### src/rtl/ex_vector_lane_if.sv
// Handshake bundle between the ID/EX register, the vector lane unit and the
// EX/MEM register. The slave side is the lane unit; the master side is the
// surrounding pipeline (ID/EX producer and EX/MEM consumer).
interface ex_vector_lane_if #(
  parameter int LANES  = 6,
  parameter int LANE_W = 8
);
  localparam int VW = LANES * LANE_W;

  logic          flush;
  logic          in_valid;
  logic          in_ready;
  logic [4:0]    alu_control;
  logic [31:0]   rs_scalar;
  logic [VW-1:0] va;
  logic [VW-1:0] vb;
  logic [4:0]    vd_in;
  logic          reg_write_in;
  logic [1:0]    mem_to_reg_in;
  logic          out_valid;
  logic          out_ready;
  logic [VW-1:0] vresult;
  logic [4:0]    vd_out;
  logic          reg_write_out;
  logic [1:0]    mem_to_reg_out;
  logic          illegal_op;
  logic          busy;

  modport master (
    output flush, in_valid, alu_control, rs_scalar, va, vb, vd_in,
           reg_write_in, mem_to_reg_in, out_ready,
    input  in_ready, out_valid, vresult, vd_out, reg_write_out,
           mem_to_reg_out, illegal_op, busy
  );

  modport slave (
    input  flush, in_valid, alu_control, rs_scalar, va, vb, vd_in,
           reg_write_in, mem_to_reg_in, out_ready,
    output in_ready, out_valid, vresult, vd_out, reg_write_out,
           mem_to_reg_out, illegal_op, busy
  );
endinterface

### src/rtl/ex_vector_lane_unit.sv
// Execute-stage vector unit: accepts one decoded vector op, computes one lane
// per cycle into a result accumulator, then holds the result for EX/MEM.
// in_ready is low for the whole operation so the hazard logic stalls ID/EX.
module ex_vector_lane_unit #(
  parameter int LANES  = 6,
  parameter int LANE_W = 8
) (
  input  logic             clk,
  input  logic             rst,
  ex_vector_lane_if.slave  bus
);
  localparam int VW   = LANES * LANE_W;
  localparam int LC_W = (LANES > 1) ? $clog2(LANES) : 1;
  localparam logic [LC_W-1:0] LAST_LANE = LC_W'(LANES - 1);

  typedef enum logic [1:0] {IDLE, RUN, DONE} state_t;

  state_t              r_state;
  state_t              w_state_nxt;
  logic [LC_W-1:0]     r_lane_cnt;
  logic [4:0]          r_op;
  logic [2:0]          r_shamt;
  logic [VW-1:0]       r_va;
  logic [VW-1:0]       r_vb;
  logic [VW-1:0]       r_vresult;
  logic [4:0]          r_vd;
  logic                r_reg_write;
  logic [1:0]          r_mem_to_reg;
  logic                r_illegal;
  logic                w_accept;
  logic [LANE_W-1:0]   w_a;
  logic [LANE_W-1:0]   w_b;
  logic [LANE_W-1:0]   w_lane;

  function automatic logic [LANE_W-1:0] sat_add_u(input logic [LANE_W-1:0] a,
                                                  input logic [LANE_W-1:0] b);
    logic [LANE_W:0] s;
    s = {1'b0, a} + {1'b0, b};
    return s[LANE_W] ? {LANE_W{1'b1}} : s[LANE_W-1:0];
  endfunction

  function automatic logic [LANE_W-1:0] mul_lo(input logic [LANE_W-1:0] a,
                                               input logic [LANE_W-1:0] b);
    logic [2*LANE_W-1:0] p;
    p = {{LANE_W{1'b0}}, a} * {{LANE_W{1'b0}}, b};
    return p[LANE_W-1:0];
  endfunction

  function automatic logic op_legal(input logic [4:0] op);
    return (op >= 5'h10) && (op <= 5'h18);
  endfunction

  // Unsupported opcodes pass lane A through unchanged.
  function automatic logic [LANE_W-1:0] lane_op(input logic [4:0]        op,
                                                input logic [LANE_W-1:0] a,
                                                input logic [LANE_W-1:0] b,
                                                input logic [2:0]        sh);
    case (op)
      5'h10:   return a + b;
      5'h11:   return a - b;
      5'h12:   return a & b;
      5'h13:   return a | b;
      5'h14:   return a ^ b;
      5'h15:   return mul_lo(a, b);
      5'h16:   return sat_add_u(a, b);
      5'h17:   return a << sh;
      5'h18:   return a >> sh;
      default: return a;
    endcase
  endfunction

  assign w_accept = (r_state == IDLE) && bus.in_valid && !bus.flush;

  // State register; rst aborts any operation immediately.
  always_ff @(posedge clk or posedge rst) begin
    if (rst) r_state <= IDLE;
    else     r_state <= w_state_nxt;
  end

  // Next-state logic; flush outranks every transition.
  always_comb begin
    w_state_nxt = r_state;
    case (r_state)
      IDLE: if (w_accept) w_state_nxt = RUN;
      RUN: begin
        if (bus.flush)                     w_state_nxt = IDLE;
        else if (r_lane_cnt == LAST_LANE)  w_state_nxt = DONE;
      end
      DONE: begin
        if (bus.flush || bus.out_ready) w_state_nxt = IDLE;
      end
      default: w_state_nxt = IDLE;
    endcase
  end

  // Select the current lane of each operand and compute its result.
  always_comb begin
    w_a = '0;
    w_b = '0;
    for (int k = 0; k < LANES; k++) begin
      if (r_lane_cnt == LC_W'(k)) begin
        w_a = r_va[k*LANE_W +: LANE_W];
        w_b = r_vb[k*LANE_W +: LANE_W];
      end
    end
    w_lane = lane_op(r_op, w_a, w_b, r_shamt);
  end

  // Operand capture at accept; later input changes cannot disturb the op.
  always_ff @(posedge clk) begin
    if (w_accept) begin
      r_op    <= bus.alu_control;
      r_shamt <= bus.rs_scalar[2:0];
      r_va    <= bus.va;
      r_vb    <= bus.vb;
    end
  end

  // Lane counter, result accumulator and forwarded write-back controls.
  always_ff @(posedge clk or posedge rst) begin
    if (rst) begin
      r_lane_cnt   <= '0;
      r_vresult    <= '0;
      r_vd         <= '0;
      r_reg_write  <= 1'b0;
      r_mem_to_reg <= '0;
      r_illegal    <= 1'b0;
    end else if (w_accept) begin
      r_lane_cnt   <= '0;
      r_vd         <= bus.vd_in;
      r_reg_write  <= bus.reg_write_in && op_legal(bus.alu_control);
      r_mem_to_reg <= bus.mem_to_reg_in;
      r_illegal    <= !op_legal(bus.alu_control);
    end else if ((r_state != IDLE) && bus.flush) begin
      r_illegal    <= 1'b0;
    end else if (r_state == RUN) begin
      for (int k = 0; k < LANES; k++) begin
        if (r_lane_cnt == LC_W'(k)) r_vresult[k*LANE_W +: LANE_W] <= w_lane;
      end
      r_lane_cnt <= r_lane_cnt + 1'b1;
    end
  end

  assign bus.in_ready       = (r_state == IDLE);
  assign bus.busy           = (r_state != IDLE);
  assign bus.out_valid      = (r_state == DONE);
  assign bus.vresult        = r_vresult;
  assign bus.vd_out         = r_vd;
  assign bus.reg_write_out  = r_reg_write;
  assign bus.mem_to_reg_out = r_mem_to_reg;
  assign bus.illegal_op     = r_illegal;
endmodule

### src/flat_wrapper.sv
// flat-port wrapper written by rule: the top's interface ports become plain ports
module ex_vector_lane_unit_flat 
#(
  parameter int LANES  = 6,
  parameter int LANE_W = 8
)
  (clk, rst, bus_flush, bus_in_valid, bus_alu_control, bus_rs_scalar, bus_va, bus_vb, bus_vd_in, bus_reg_write_in, bus_mem_to_reg_in, bus_out_ready, bus_in_ready, bus_out_valid, bus_vresult, bus_vd_out, bus_reg_write_out, bus_mem_to_reg_out, bus_illegal_op, bus_busy);
  ex_vector_lane_if #(.LANES(LANES), .LANE_W(LANE_W)) bus_i ();
  input  logic clk;
  input  logic rst;
  input wire logic [$bits(bus_i.flush)-1:0] bus_flush;
  input wire logic [$bits(bus_i.in_valid)-1:0] bus_in_valid;
  input wire logic [$bits(bus_i.alu_control)-1:0] bus_alu_control;
  input wire logic [$bits(bus_i.rs_scalar)-1:0] bus_rs_scalar;
  input wire logic [$bits(bus_i.va)-1:0] bus_va;
  input wire logic [$bits(bus_i.vb)-1:0] bus_vb;
  input wire logic [$bits(bus_i.vd_in)-1:0] bus_vd_in;
  input wire logic [$bits(bus_i.reg_write_in)-1:0] bus_reg_write_in;
  input wire logic [$bits(bus_i.mem_to_reg_in)-1:0] bus_mem_to_reg_in;
  input wire logic [$bits(bus_i.out_ready)-1:0] bus_out_ready;
  output wire logic [$bits(bus_i.in_ready)-1:0] bus_in_ready;
  output wire logic [$bits(bus_i.out_valid)-1:0] bus_out_valid;
  output wire logic [$bits(bus_i.vresult)-1:0] bus_vresult;
  output wire logic [$bits(bus_i.vd_out)-1:0] bus_vd_out;
  output wire logic [$bits(bus_i.reg_write_out)-1:0] bus_reg_write_out;
  output wire logic [$bits(bus_i.mem_to_reg_out)-1:0] bus_mem_to_reg_out;
  output wire logic [$bits(bus_i.illegal_op)-1:0] bus_illegal_op;
  output wire logic [$bits(bus_i.busy)-1:0] bus_busy;
  assign bus_i.flush = bus_flush;
  assign bus_i.in_valid = bus_in_valid;
  assign bus_i.alu_control = bus_alu_control;
  assign bus_i.rs_scalar = bus_rs_scalar;
  assign bus_i.va = bus_va;
  assign bus_i.vb = bus_vb;
  assign bus_i.vd_in = bus_vd_in;
  assign bus_i.reg_write_in = bus_reg_write_in;
  assign bus_i.mem_to_reg_in = bus_mem_to_reg_in;
  assign bus_i.out_ready = bus_out_ready;
  assign bus_in_ready = bus_i.in_ready;
  assign bus_out_valid = bus_i.out_valid;
  assign bus_vresult = bus_i.vresult;
  assign bus_vd_out = bus_i.vd_out;
  assign bus_reg_write_out = bus_i.reg_write_out;
  assign bus_mem_to_reg_out = bus_i.mem_to_reg_out;
  assign bus_illegal_op = bus_i.illegal_op;
  assign bus_busy = bus_i.busy;
  ex_vector_lane_unit #(.LANES(LANES), .LANE_W(LANE_W)) u_core (.clk(clk), .rst(rst), .bus(bus_i));
endmodule
### config.mk
export PLATFORM = ihp-sg13g2
export DESIGN_NAME = ex_vector_lane_unit_flat
export DESIGN_NICKNAME = d
export VERILOG_FILES = /design/src/rtl/ex_vector_lane_if.sv /design/src/rtl/ex_vector_lane_unit.sv /design/src/flat_wrapper.sv
export SDC_FILE = /design/constraint.sdc
export NUM_CORES = 1
export LEC_CHECK = 0
export BUFFER_PORTS_ARGS = -buffer_cell sg13g2_buf_2
export CAP_MARGIN = 15
export CORE_MARGIN = 20
export CORE_UTILIZATION = 58
export CTS_BUF_LIST = sg13g2_buf_2
export DETAILED_ROUTE_END_ITERATION = 16
export PLACE_DENSITY = 0.85
export SLEW_MARGIN = 20
export SYNTH_ARGS = -nofsm -noshare
export SYNTH_HDL_FRONTEND = slang
export SYNTH_SLANG_ARGS = --single-unit
### constraint.sdc
create_clock -name clk -period 3.3 [get_ports clk]
set_input_delay 0.495 -clock clk [delete_from_list [all_inputs] [get_ports clk]]
set_output_delay 0.495 -clock clk [all_outputs]
set_load 0.05 [all_outputs]
# == Word-level counts from Yosys, hierarchy flattened ==
# Cells that the tools add are included.
# op_classes
addsub,4
eq_ne,20
n_reduce_logical,21
n_bitwise,5
n_mul,1
magnitude_cmp,2
shifts,2
muxes,24
# ops
operator,n
$mux W8,13
$pmux W8 S9,1
$eq A5 B5 Y1 const B,9
$reduce_and A4 Y1,6
$add A8 B8 Y9,1
$mux W3,3
$add A8 B8 Y8,1
$and A8 B8 Y8,1
$mul A8 B8 Y8,1
$mux W2,4
$or A8 B8 Y8,1
$shl A8 B3 Y8,1
$shr A8 B3 Y8,1
$sub A8 B8 Y8,1
$xor A8 B8 Y8,1
$eq A3 B2 Y1 const B,2
$eq A3 B3 Y1 const B,2
$ne A2 B1 Y1 const B,3
$pmux W2 S3,1
$reduce_bool A2 Y1,3
$ge A5 B5 Y1 const B,1
$le A5 B5 Y1 const B,1
$logic_and A1 B1 Y1,5
$add A3 B1 Y3 const B,1
12 further kinds,15
# word_totals
inputBits,146
ff_bits,166
output_inout_bits,60
elab_cells,95

# == Depth between registers and ports, before layout ==
# Gate-level depths: netlist (run 1).
# depth
depth_word,10
ltp_mapped,20
ltp_nobuf,14

# == Least setup slack after synthesis (run 1) ==
# Ideal clock, no wire load.
# synth_timing
path_type,register to register
start,reg u_core.r_lane_cnt[1]
end,"reg u_core.r_vresult[15], in the netlist u_core.bus.vresult[15]"
period_less_slack_ns,2.324
n_path_buf,4
stages_incl_launch_ff,19
t_arrival_ns,2.203
setup_time_ns,0.121
t_required_ns,3.179
slack_ns,0.976
path_cell_list,dfrbpq_1 buf_16 mux2_1 a22oi_1 nand3_1 buf_2 nand2_2 xnor2_1 mux2_1 and4_1 buf_8 or3_1 and3_1 o21ai_1 a21oi_1 or4_1 nand4_1 buf_4 mux2_1
# synth_between
elab_chain_len,10
elab_cells_between_ends,30
classes_between,add/sub: 3; mul: 1; eq/ne: 5; shift: 2; mux: 14; bitwise: 3; reduce/logical: 2
# synth_rtl
item,line_no,rtl
from (decl),ex_vector_lane_unit.sv:20,logic [LC_W-1:0] r_lane_cnt;
from (signal assigned),ex_vector_lane_unit.sv:140,r_lane_cnt <= r_lane_cnt + 1'b1;
"parallel branches: the longest is 10 deep, another holds $mul A8 B8 Y8",n/a,
"to (signal, indexed assignment)",ex_vector_lane_unit.sv:138,if (r_lane_cnt == LC_W'(k)) r_vresult[k*LANE_W +: LANE_W] <= w_lane;
to (decl),ex_vector_lane_unit.sv:25,logic [VW-1:0] r_vresult;
# Several ways; the timed one is not identified.
# A chain may end at the register's enable or synchronous reset.

# == Final worst setup path (run 1) ==
# layout_timing
start,reg u_core.r_lane_cnt[1]
end,"reg u_core.r_vresult[31], in the netlist u_core.bus.vresult[31]"
# The elaborated chain is that of the path after synthesis.

==> impl_metrics.csv, run 1 <==
group,metric,value,unit
outcome,outcome,"finished, violations left",
outcome,violations,"fanout limit",
routing,vias_per_cell,6.261,
layout,final_common_cell,"buf_2",
layout,nets,1575,
layout,final_core_util,0.6815,
job,cap_violations,0,
placement,numPortBuffers,176,
routing,firstDrtPassIters,4,
clocking,clockBufferDepth,3,
clocking,clk_latency,0.44,ns
global_routing,first_global_vias,8948,
worst_setup_path,reg2reg_depth,17,
routing,drtIter0Drc,500,
logic_synthesis,synth_top_area_cell,"dfrbpq_1",
routing,drtAntennaViolNets,0,
sta,post-route-period-util,0.9451,
sta,fin_tns_setup,0,ns
clocking,clkSlewWorstSetupHoldPaths,0.07,ns
die,die_w,218.7,um
worst_setup_path,end_kind,"register",
clocking,numCtsBuffers,49,
sta,rsz0062_at_grt,"no",
routing,routed_wl,40590,um
sta,holdWs,0.2331,ns
logic_synthesis,ys.flop_type,"dfrbpq_1",
layout,diodes,0,
die,die_area,47830,um2
logic_synthesis,seq_area_frac_synth,0.4391,
die,core_area,30960,um2
placement,place_hpwl,32680,um
global_routing,grt_max_degree,17,
layout,final_area,21100,um2
logic_synthesis,synth_cells,1084,
clocking,clock_sinks,166,
clocking,cts_tree,"built",
clocking,cts_hold_buf,0,
worst_hold_path,whs_path_depth,3,
sta,setup_violations,0,
layout,drive_gt1_frac,0.1779,
logic_synthesis,yosys.area.top_type_share,0.4391,
routing,vias,8972,
logic_synthesis,syn_area_per_cell,17.09,um2
sta,hold_violations,0,
clocking,htree_levels,5,
logic_synthesis,yosysWarnings,1,
placement,place_congestion,0.5840,
die,taps,0,
die,placementRows,46,
layout,fillCellCount,1451,
global_routing,grt_usage,0.1119,
die,die_y,218.7,um
placement,dpl_cell_area,20590,um2
worst_setup_path,crit_arrival,3.45,ns
logic_synthesis,synthDistinctLibCells,39,
logic_synthesis,synth_area,18520,um2
sta,tightest_slew,0.6657,ns
sta,drv_fanout,1,
worst_setup_path,worstSetupPathType,"reg2reg",
global_routing,grt_pass1_wl,62370,um
layout,syn2layout_area_growth,13.93,%
logic_synthesis,synth_area_leaders,"dfrbpq_1 (44%), mux2_1 (15%), o21ai_1 (4.9%)",
die,io_pins,206,
routing,routedWlPerCell,28.33,um
sta,min_period,3.119,ns
sta,relSlewSlack,0.7345,
logic_synthesis,ys_ff_latch,166,
layout,layout_common_cells,"buf_2 (233), dfrbpq_1 (166), mux2_1 (156), nand2_1 (118), tiehi (104)",
routing,drc,0,
worst_setup_path,start_kind,"register",
sta,clock.fmax,320.6,MHz
worst_setup_path,cp.required,3.63,ns
global_routing,overflow,0,
global_routing,antenna_found_initial,0,
die,start_util,0.5982,
sta,finClkSkew,0.02349,ns
worst_hold_path,hold_path_class,"in2reg",
worst_setup_path,critPathMaxFanout,7,
clocking,root_buffer,"buf_2",
sta,slew_violations,0,
## metal layers
| metal | up-vias | wire [um] | global-route usage |
|---|---|---|---|
| Metal2 | 4139 | 21040 | 0.2844 |
| Metal5 | - | 107 | 0.0007971 |
| Metal4 | 11 | 1924 | 0.004144 |
| Metal3 | 342 | 17520 | 0.1711 |
| Metal1 | 4480 | - | - |
## timing repair
item	4_1_cts	5_1_grt
resized for setup	0	4
setup buffers	0	4
hold endpoints to repair	0	0
endpoints found under the setup margin	0	12
## critical path, cell delays in order (launching register included)
cell and delay, ns:
dfrbpq_1 0.28, buf_1 0.20, mux2_1 0.20, a22oi_1 0.14
and3_1 0.25, buf_1 0.21, a21oi_2 0.10, a21o_1 0.13
a221oi_1 0.25, nand2_1 0.10, mux2_1 0.15, a21o_1 0.14
a21oi_2 0.11, a21oi_1 0.15, or4_1 0.21, nand4_1 0.06
buf_1 0.17, mux2_1 0.15
## final timing paths
check	startpoint	to	slack, ns
min in group asynchronous	rst	u_core.r_state[1]	0.55
setup reg to reg	u_core.r_lane_cnt[1]	u_core.bus.vresult[31]	0.18
hold reg to reg	u_core.bus.vresult[10]	u_core.bus.vresult[10]	0.29
setup / recovery	u_core.r_lane_cnt[1]	u_core.bus.vresult[31]	0.18
max in group asynchronous	rst	u_core.bus.vresult[11]	2.23
hold / removal	bus_vb[43]	u_core.r_vb[43]	0.23
## flip-flops by register name, summed over array words and instances, names as in the netlist
register / flops
u_core.bus.illegal_op: 1
u_core.bus.mem_to_reg_out: 2
u_core.bus.reg_write_out: 1
u_core.bus.vd_out: 5
u_core.bus.vresult: 48
u_core.r_lane_cnt: 3
u_core.r_op: 5
u_core.r_shamt: 3
u_core.r_state: 2
u_core.r_va: 48
u_core.r_vb: 48
## cells in the mapped netlist (2+ instances only)
master,instances
mux4_1,5
or2_1,12
nand3b_1,3
o21ai_1,100
buf_16,3
buf_4,4
mux2_1,156
nor4_1,3
or3_1,2
buf_8,12
nand3_1,40
a22oi_1,33
xnor2_1,50
nor2_1,78
a221oi_1,22
nand4_1,5
a21o_1,14
nand2_1,118
nand2b_1,21
nor2b_2,2
and3_1,5
a21oi_2,5
a21oi_1,47
xor2_1,17
nor2b_1,21
buf_1,57
and4_1,3
nand2_2,4
inv_1,19
dfrbpq_1,166
buf_2,18
and2_1,12
nor3_1,15
nor2_2,7
## kinds of logic after synthesis
family	synth area share
muxes	0.1631
AOI/OAI and AO/OA	0.1221
buffers and inverters	0.06348
and+or+nand+nor	0.1594
other	0.0003918
xor gates and xnor gates	0.05251
DFF	0.4391
## per-stage QoR
step / std cells / setup WS, ns
final: 1433 / 0.1812
after global routing: 1433 / 0.01793
after CTS: 1429 / 0.1584
after detailed placement: 1374 / 0.1691
after global placement: 1374 / 0.2353
after floorplan: 1187 / 0.9759
## area by class of cell
cell class / instances / area, um2 / share of cell area
Multi-Input combinational cell: 802 / 9208 / 0.4363
Inverter: 21 / 121.6 / 0.005760
Tie cell: 104 / 754.8 / 0.03577
Timing Repair Buffer: 285 / 2410 / 0.1142
Clock inverter: 6 / 32.66 / 0.001548
Sequential cell: 166 / 8132 / 0.3853
Clock buffer: 49 / 444.5 / 0.02106
Power of run 1 is not shown: default switching activity piles up to over one toggle a cycle in this logic, so the estimate is an artifact.
==> inputs of run 2 (changes only) <==
Settings changed: CELL_PAD_IN_SITES_DETAIL_PLACEMENT from default to 2, CELL_PAD_IN_SITES_GLOBAL_PLACEMENT from default to 2, CORE_UTILIZATION 58 to 39.
==> impl_metrics.csv, run 2 (synthesis results as in run 1) <==
group,metric,value,unit
outcome,outcome,"finished, violations left",
outcome,violations,"fanout limit",
worst_setup_path,end_kind,"register",
clocking,numCtsBuffers,49,
routing,firstDrtPassIters,4,
routing,drtAntennaViolNets,0,
global_routing,grt_usage,0.09736,
clocking,cts_tree,"built",
clocking,root_buffer,"buf_2",
clocking,cts_hold_buf,0,
routing,drc,0,
sta,tightest_slew,0.6030,ns
global_routing,first_global_vias,9698,
layout,layout_common_cells,"buf_2 (235), dfrbpq_1 (164), mux2_1 (156), nand2_1 (118), buf_1 (110)",
die,io_pins,206,
sta,setup_violations,0,
global_routing,grt_max_degree,17,
clocking,clkSlewWorstSetupHoldPaths,0.09,ns
die,taps,0,
sta,rsz0062_at_grt,"yes",
global_routing,antenna_found_initial,0,
die,placementRows,56,
clocking,htree_levels,5,
routing,routed_wl,49920,um
sta,fin_tns_setup,0,ns
layout,diodes,0,
worst_setup_path,r2r_slack,0.13,ns
routing,vias,8855,
global_routing,overflow,0,
placement,place_hpwl,40000,um
routing,routedWlPerCell,34.50,um
layout,final_common_cell,"buf_2",
sta,slew_violations,0,
die,core_area,46030,um2
sta,hold_violations,0,
sta,finClkSkew,0.03785,ns
die,start_util,0.4024,
clocking,clk_latency,0.44,ns
worst_hold_path,hold_path_class,"in2reg",
clocking,clock_sinks,166,
sta,drv_fanout,1,
routing,vias_per_cell,6.120,
worst_setup_path,worstSetupPathType,"reg2reg",
worst_setup_path,critPathMaxFanout,7,
layout,nets,1589,
layout,syn2layout_area_growth,14.81,%
placement,dpl_worst_slack,0.03116,ns
sta,min_period,3.172,ns
sta,post-route-period-util,0.9612,
worst_setup_path,start_kind,"register",
sta,setup_ws,0.1281,ns
die,die_w,257.9,um
layout,drive_gt1_frac,0.1838,
worst_setup_path,cp.required,3.60,ns
sta,relSlewSlack,0.7595,
placement,numPortBuffers,176,
clocking,clockBufferDepth,3,
die,die_area,66530,um2
die,die_y,257.9,um
placement,place_congestion,0.5525,
layout,final_core_util,0.4620,
global_routing,grt_pass1_wl,73900,um
sta,clock.fmax,315.3,MHz
job,cap_violations,0,
routing,drtIter0Drc,492,
worst_setup_path,crit_arrival,3.47,ns
## run 2: what timing repair did
item | CTS | global route
setup buffers | 0 | 8
endpoints found under the setup margin | 7 | 18
pin swaps | 0 | 8
resized for setup | 2 | 11
## run 2: cell type report
type | count | area (um2)
tie cells | 104 | 754.8
inverters | 21 | 121.6
multi-input cells | 802 | 9230
clock inverters | 6 | 32.66
flip-flops and latches | 166 | 8136
clock buffers | 49 | 444.5
repair buffers | 299 | 2547
fillers | 3051 | 24760
## run 2: stage by stage
stage	hold slack [ns]	instances	area, um2
floorplan	0.2793	1187	19270
global placement	0.2713	1384	20690
detailed placement	0.2755	1384	20690
CTS	0.1852	1439	21170
global route	0.1524	1447	21270
finish	0.2303	1447	21270
## run 2: worst max-delay path, stage by stage, from the launching register on
cell and delay, ns:
dfrbpq_2 0.26, buf_8 0.10, buf_1 0.13, nor2b_1 0.08, mux2_1 0.12, a221oi_1 0.17, buf_2 0.15, buf_2 0.13
buf_1 0.19, o21ai_1 0.14, a22oi_1 0.13, o21ai_1 0.08, a22oi_1 0.19, a21o_1 0.19, nand2_2 0.11, a221oi_1 0.22
a21o_1 0.16, nand3_1 0.09, nand4_1 0.07, buf_1 0.18, mux2_1 0.14
## run 2: path summary, 6_finish.rpt
path,endpoint,start,cells past startpoint
max,u_core.bus.vresult[7],u_core.r_lane_cnt[0],20
min,u_core.r_va[39],bus_va[39],2
max reg2reg,u_core.bus.vresult[7],u_core.r_lane_cnt[0],20
min reg2reg,u_core.bus.vresult[44],u_core.bus.vresult[44],2
max in group asynchronous,u_core.bus.vresult[17],rst,5
min in group asynchronous,u_core.r_lane_cnt[1],rst,3
## run 2: routing by layer
layer | wire length (um) | track usage | share of wire | vias to the layer above
Metal1 | - | - | - | 4512
Metal2 | 27920 | 0.2471 | 0.56 | 4241
Metal3 | 21360 | 0.1515 | 0.43 | 102
Metal4 | 642 | 0.0007207 | 0.013 | 0
Metal5 | 0 | 0 | 0 | -
Power of run 2 is left out for the same reason.
==> inputs of run 3 (changes only) <==
Settings changed: CORE_UTILIZATION 39 to 38, CTS_BUF_LIST sg13g2_buf_2 to default, PLACE_DENSITY 0.85 to 0.84.
==> impl_metrics.csv, run 3 (synthesis results as in run 1) <==
group,metric,value,unit
routing,drtAntennaViolNets,0,
worst_setup_path,r2r_slack,0.17,ns
clocking,clockBufferDepth,3,
die,die_w,260.8,um
global_routing,gr-usage-metal4,0,
placement,dpl_cell_area,20790,um2
clocking,cts_hold_buf,0,
job,cap_violations,0,
worst_setup_path,end_kind,"register",
sta,drv_fanout,1,
routing,routedWlPerCell,35.62,um
layout,final_core_util,0.4729,
routing,drtIter0Drc,423,
placement,dp.cells,1393,
die,placementRows,57,
sta,min_period,3.128,ns
layout,final_common_cell,"buf_2",
global_routing,overflow,0,
worst_setup_path,start_kind,"register",
clocking,cts_tree,"built",
worst_setup_path,cp_num_buf_inv,6,
routing,vias_per_cell,6.208,
layout,nets,1603,
worst_setup_path,crit_arrival,3.39,ns
clocking,htree_levels,5,
worst_setup_path,worstSetupPathType,"reg2reg",
worst_setup_path,cp.required,3.56,ns
sta,tightest_slew,0.7386,ns
sta,post-route-period-util,0.9478,
placement,numPortBuffers,176,
sta,slew_violations,0,
global_routing,first_global_vias,9997,
die,start_util,0.3902,
layout,drive_gt1_frac,0.1889,
worst_setup_path,reg2reg_depth,19,
die,core_area,47470,um2
clocking,clk_latency,0.39,ns
layout,layout_common_cells,"buf_2 (199), dfrbpq_1 (166), mux2_1 (156), nand2_1 (118), buf_1 (110)",
outcome,violations,"fanout limit",
die,taps,0,
layout,final_cells,1461,
worst_hold_path,hold_path_class,"reg2reg",
clocking,clkSlewWorstSetupHoldPaths,0.03,ns
sta,rsz0062_at_grt,"yes",
layout,final_area,22450,um2
clocking,root_buffer,"buf_8",
sta,hold_violations,0,
global_routing,grt_pass1_wl,77400,um
global_routing,busiest_layer,"Metal2",
routing,drc,0,
global_routing,globalRoutemetal2Util,0.2541,
worst_setup_path,crit_chain,"buf_8 -> nor2b_1 -> buf_1 -> a22oi_1 -> o21ai_1 -> buf_1 -> nand2_2 -> xnor2_1 -> xor2_1 -> xnor2_1 -> buf_2 -> nor2_1 -> a221oi_1 -> xnor2_1 -> buf_2 -> or4_1 -> nand4_1 -> buf_1 -> mux2_1",
layout,syn2layout_area_growth,21.20,%
die,die_area,68010,um2
worst_setup_path,timing.rr.end,"u_core.bus.vresult[39]",
global_routing,metal3_usage,0.1522,
clocking,numCtsBuffers,49,
routing,firstDrtPassIters,5,
outcome,outcome,"finished, violations left",
worst_setup_path,endpoint,"u_core.bus.vresult[39]",
clocking,clock_sinks,166,
die,io_pins,206,
worst_setup_path,crit_path_max_incr_delay,0.26,ns
placement,place_hpwl,39640,um
sta,finClkSkew,0.02663,ns
worst_setup_path,critPathMaxFanout,8,
global_routing,grt_usage,0.09889,
placement,place_congestion,0.5592,
routing,routed_wl,52050,um
global_routing,antenna_found_initial,0,
worst_setup_path,cp.depth,19,
worst_setup_path,crit_path_start,"u_core.r_lane_cnt[2]",
die,die_y,260.8,um
worst_setup_path,r2r_start,"u_core.r_lane_cnt[2]",
sta,clock.fmax,319.7,MHz
sta,setup_violations,0,
layout,diodes,0,
global_routing,grt_max_degree,17,
sta,relSlewSlack,0.7054,
worst_setup_path,cp_slowest_cell,"dfrbpq_1",
routing,vias,9070,
worst_setup_path,critPathTopFamily,"buffers and inverters",
## run 3: changes by cell type in the layout (fill, tap and decap cells not counted), moves of 2 or more
cell and delta:
buf_2 -36, buf_16 +16, dfrbpq_2 -2, buf_8 +33, dfrbpq_1 +2
## run 3: worst min-delay path by stage
| stage | start | endpoint | slack [ns] | cells past startpoint |
|---|---|---|---|---|
| after detailed placement | u_core.bus.vresult[30] | u_core.bus.vresult[30] | 0.28 | 2 |
| after floorplan | u_core.r_vb[43] | u_core.r_vb[43] | 0.28 | 2 |
| after global placement | u_core.bus.vresult[41] | u_core.bus.vresult[41] | 0.27 | 2 |
| after CTS | bus_rs_scalar[0] | u_core.r_shamt[0] | 0.25 | 2 |
| after global routing | bus_rs_scalar[0] | u_core.r_shamt[0] | 0.24 | 2 |
| final | u_core.bus.vresult[21] | u_core.bus.vresult[21] | 0.28 | 2 |
## run 3: metrics by stage
stage / setup WS (ns) / setup TNS [ns] / hold slack, ns
global placement: 0.2102 / 0 / 0.2714
global route: -0.003101 / -0.003944 / 0.2429
finish: 0.1724 / 0 / 0.2831
detailed placement: 0.1163 / 0 / 0.2779
CTS: 0.01423 / 0 / 0.2475
floorplan: 0.9759 / 0 / 0.2793
## run 3: timing repair
action                     in CTS  in global routing
resized for setup               0                  7
setup endpoints to repair       0                 23
setup buffers                   0                 13
## run 3: final cells by class
class                      instances  area (um2)
inverter                          21       121.6
clock buffer                      49        1504
sequential                       166        8132
tie                              104       754.8
multi-input combinational        802        9224
fill                            3014       25020
clock inverter                     6       32.66
timing repair buffer             313        2680
## run 3: worst min-delay path, cell delays in order (launching register included)
cell and delay, ns:
dfrbpq_1 0.17, nand2_1 0.04, o21ai_1 0.04
## run 3: metal layers
| metal | wire length (um) | vias up |
|---|---|---|
| Metal5 | 0 | - |
| Metal1 | - | 4538 |
| Metal4 | 848 | 0 |
| Metal3 | 22090 | 127 |
| Metal2 | 29110 | 4405 |
Power of run 3 is left out for the same reason.
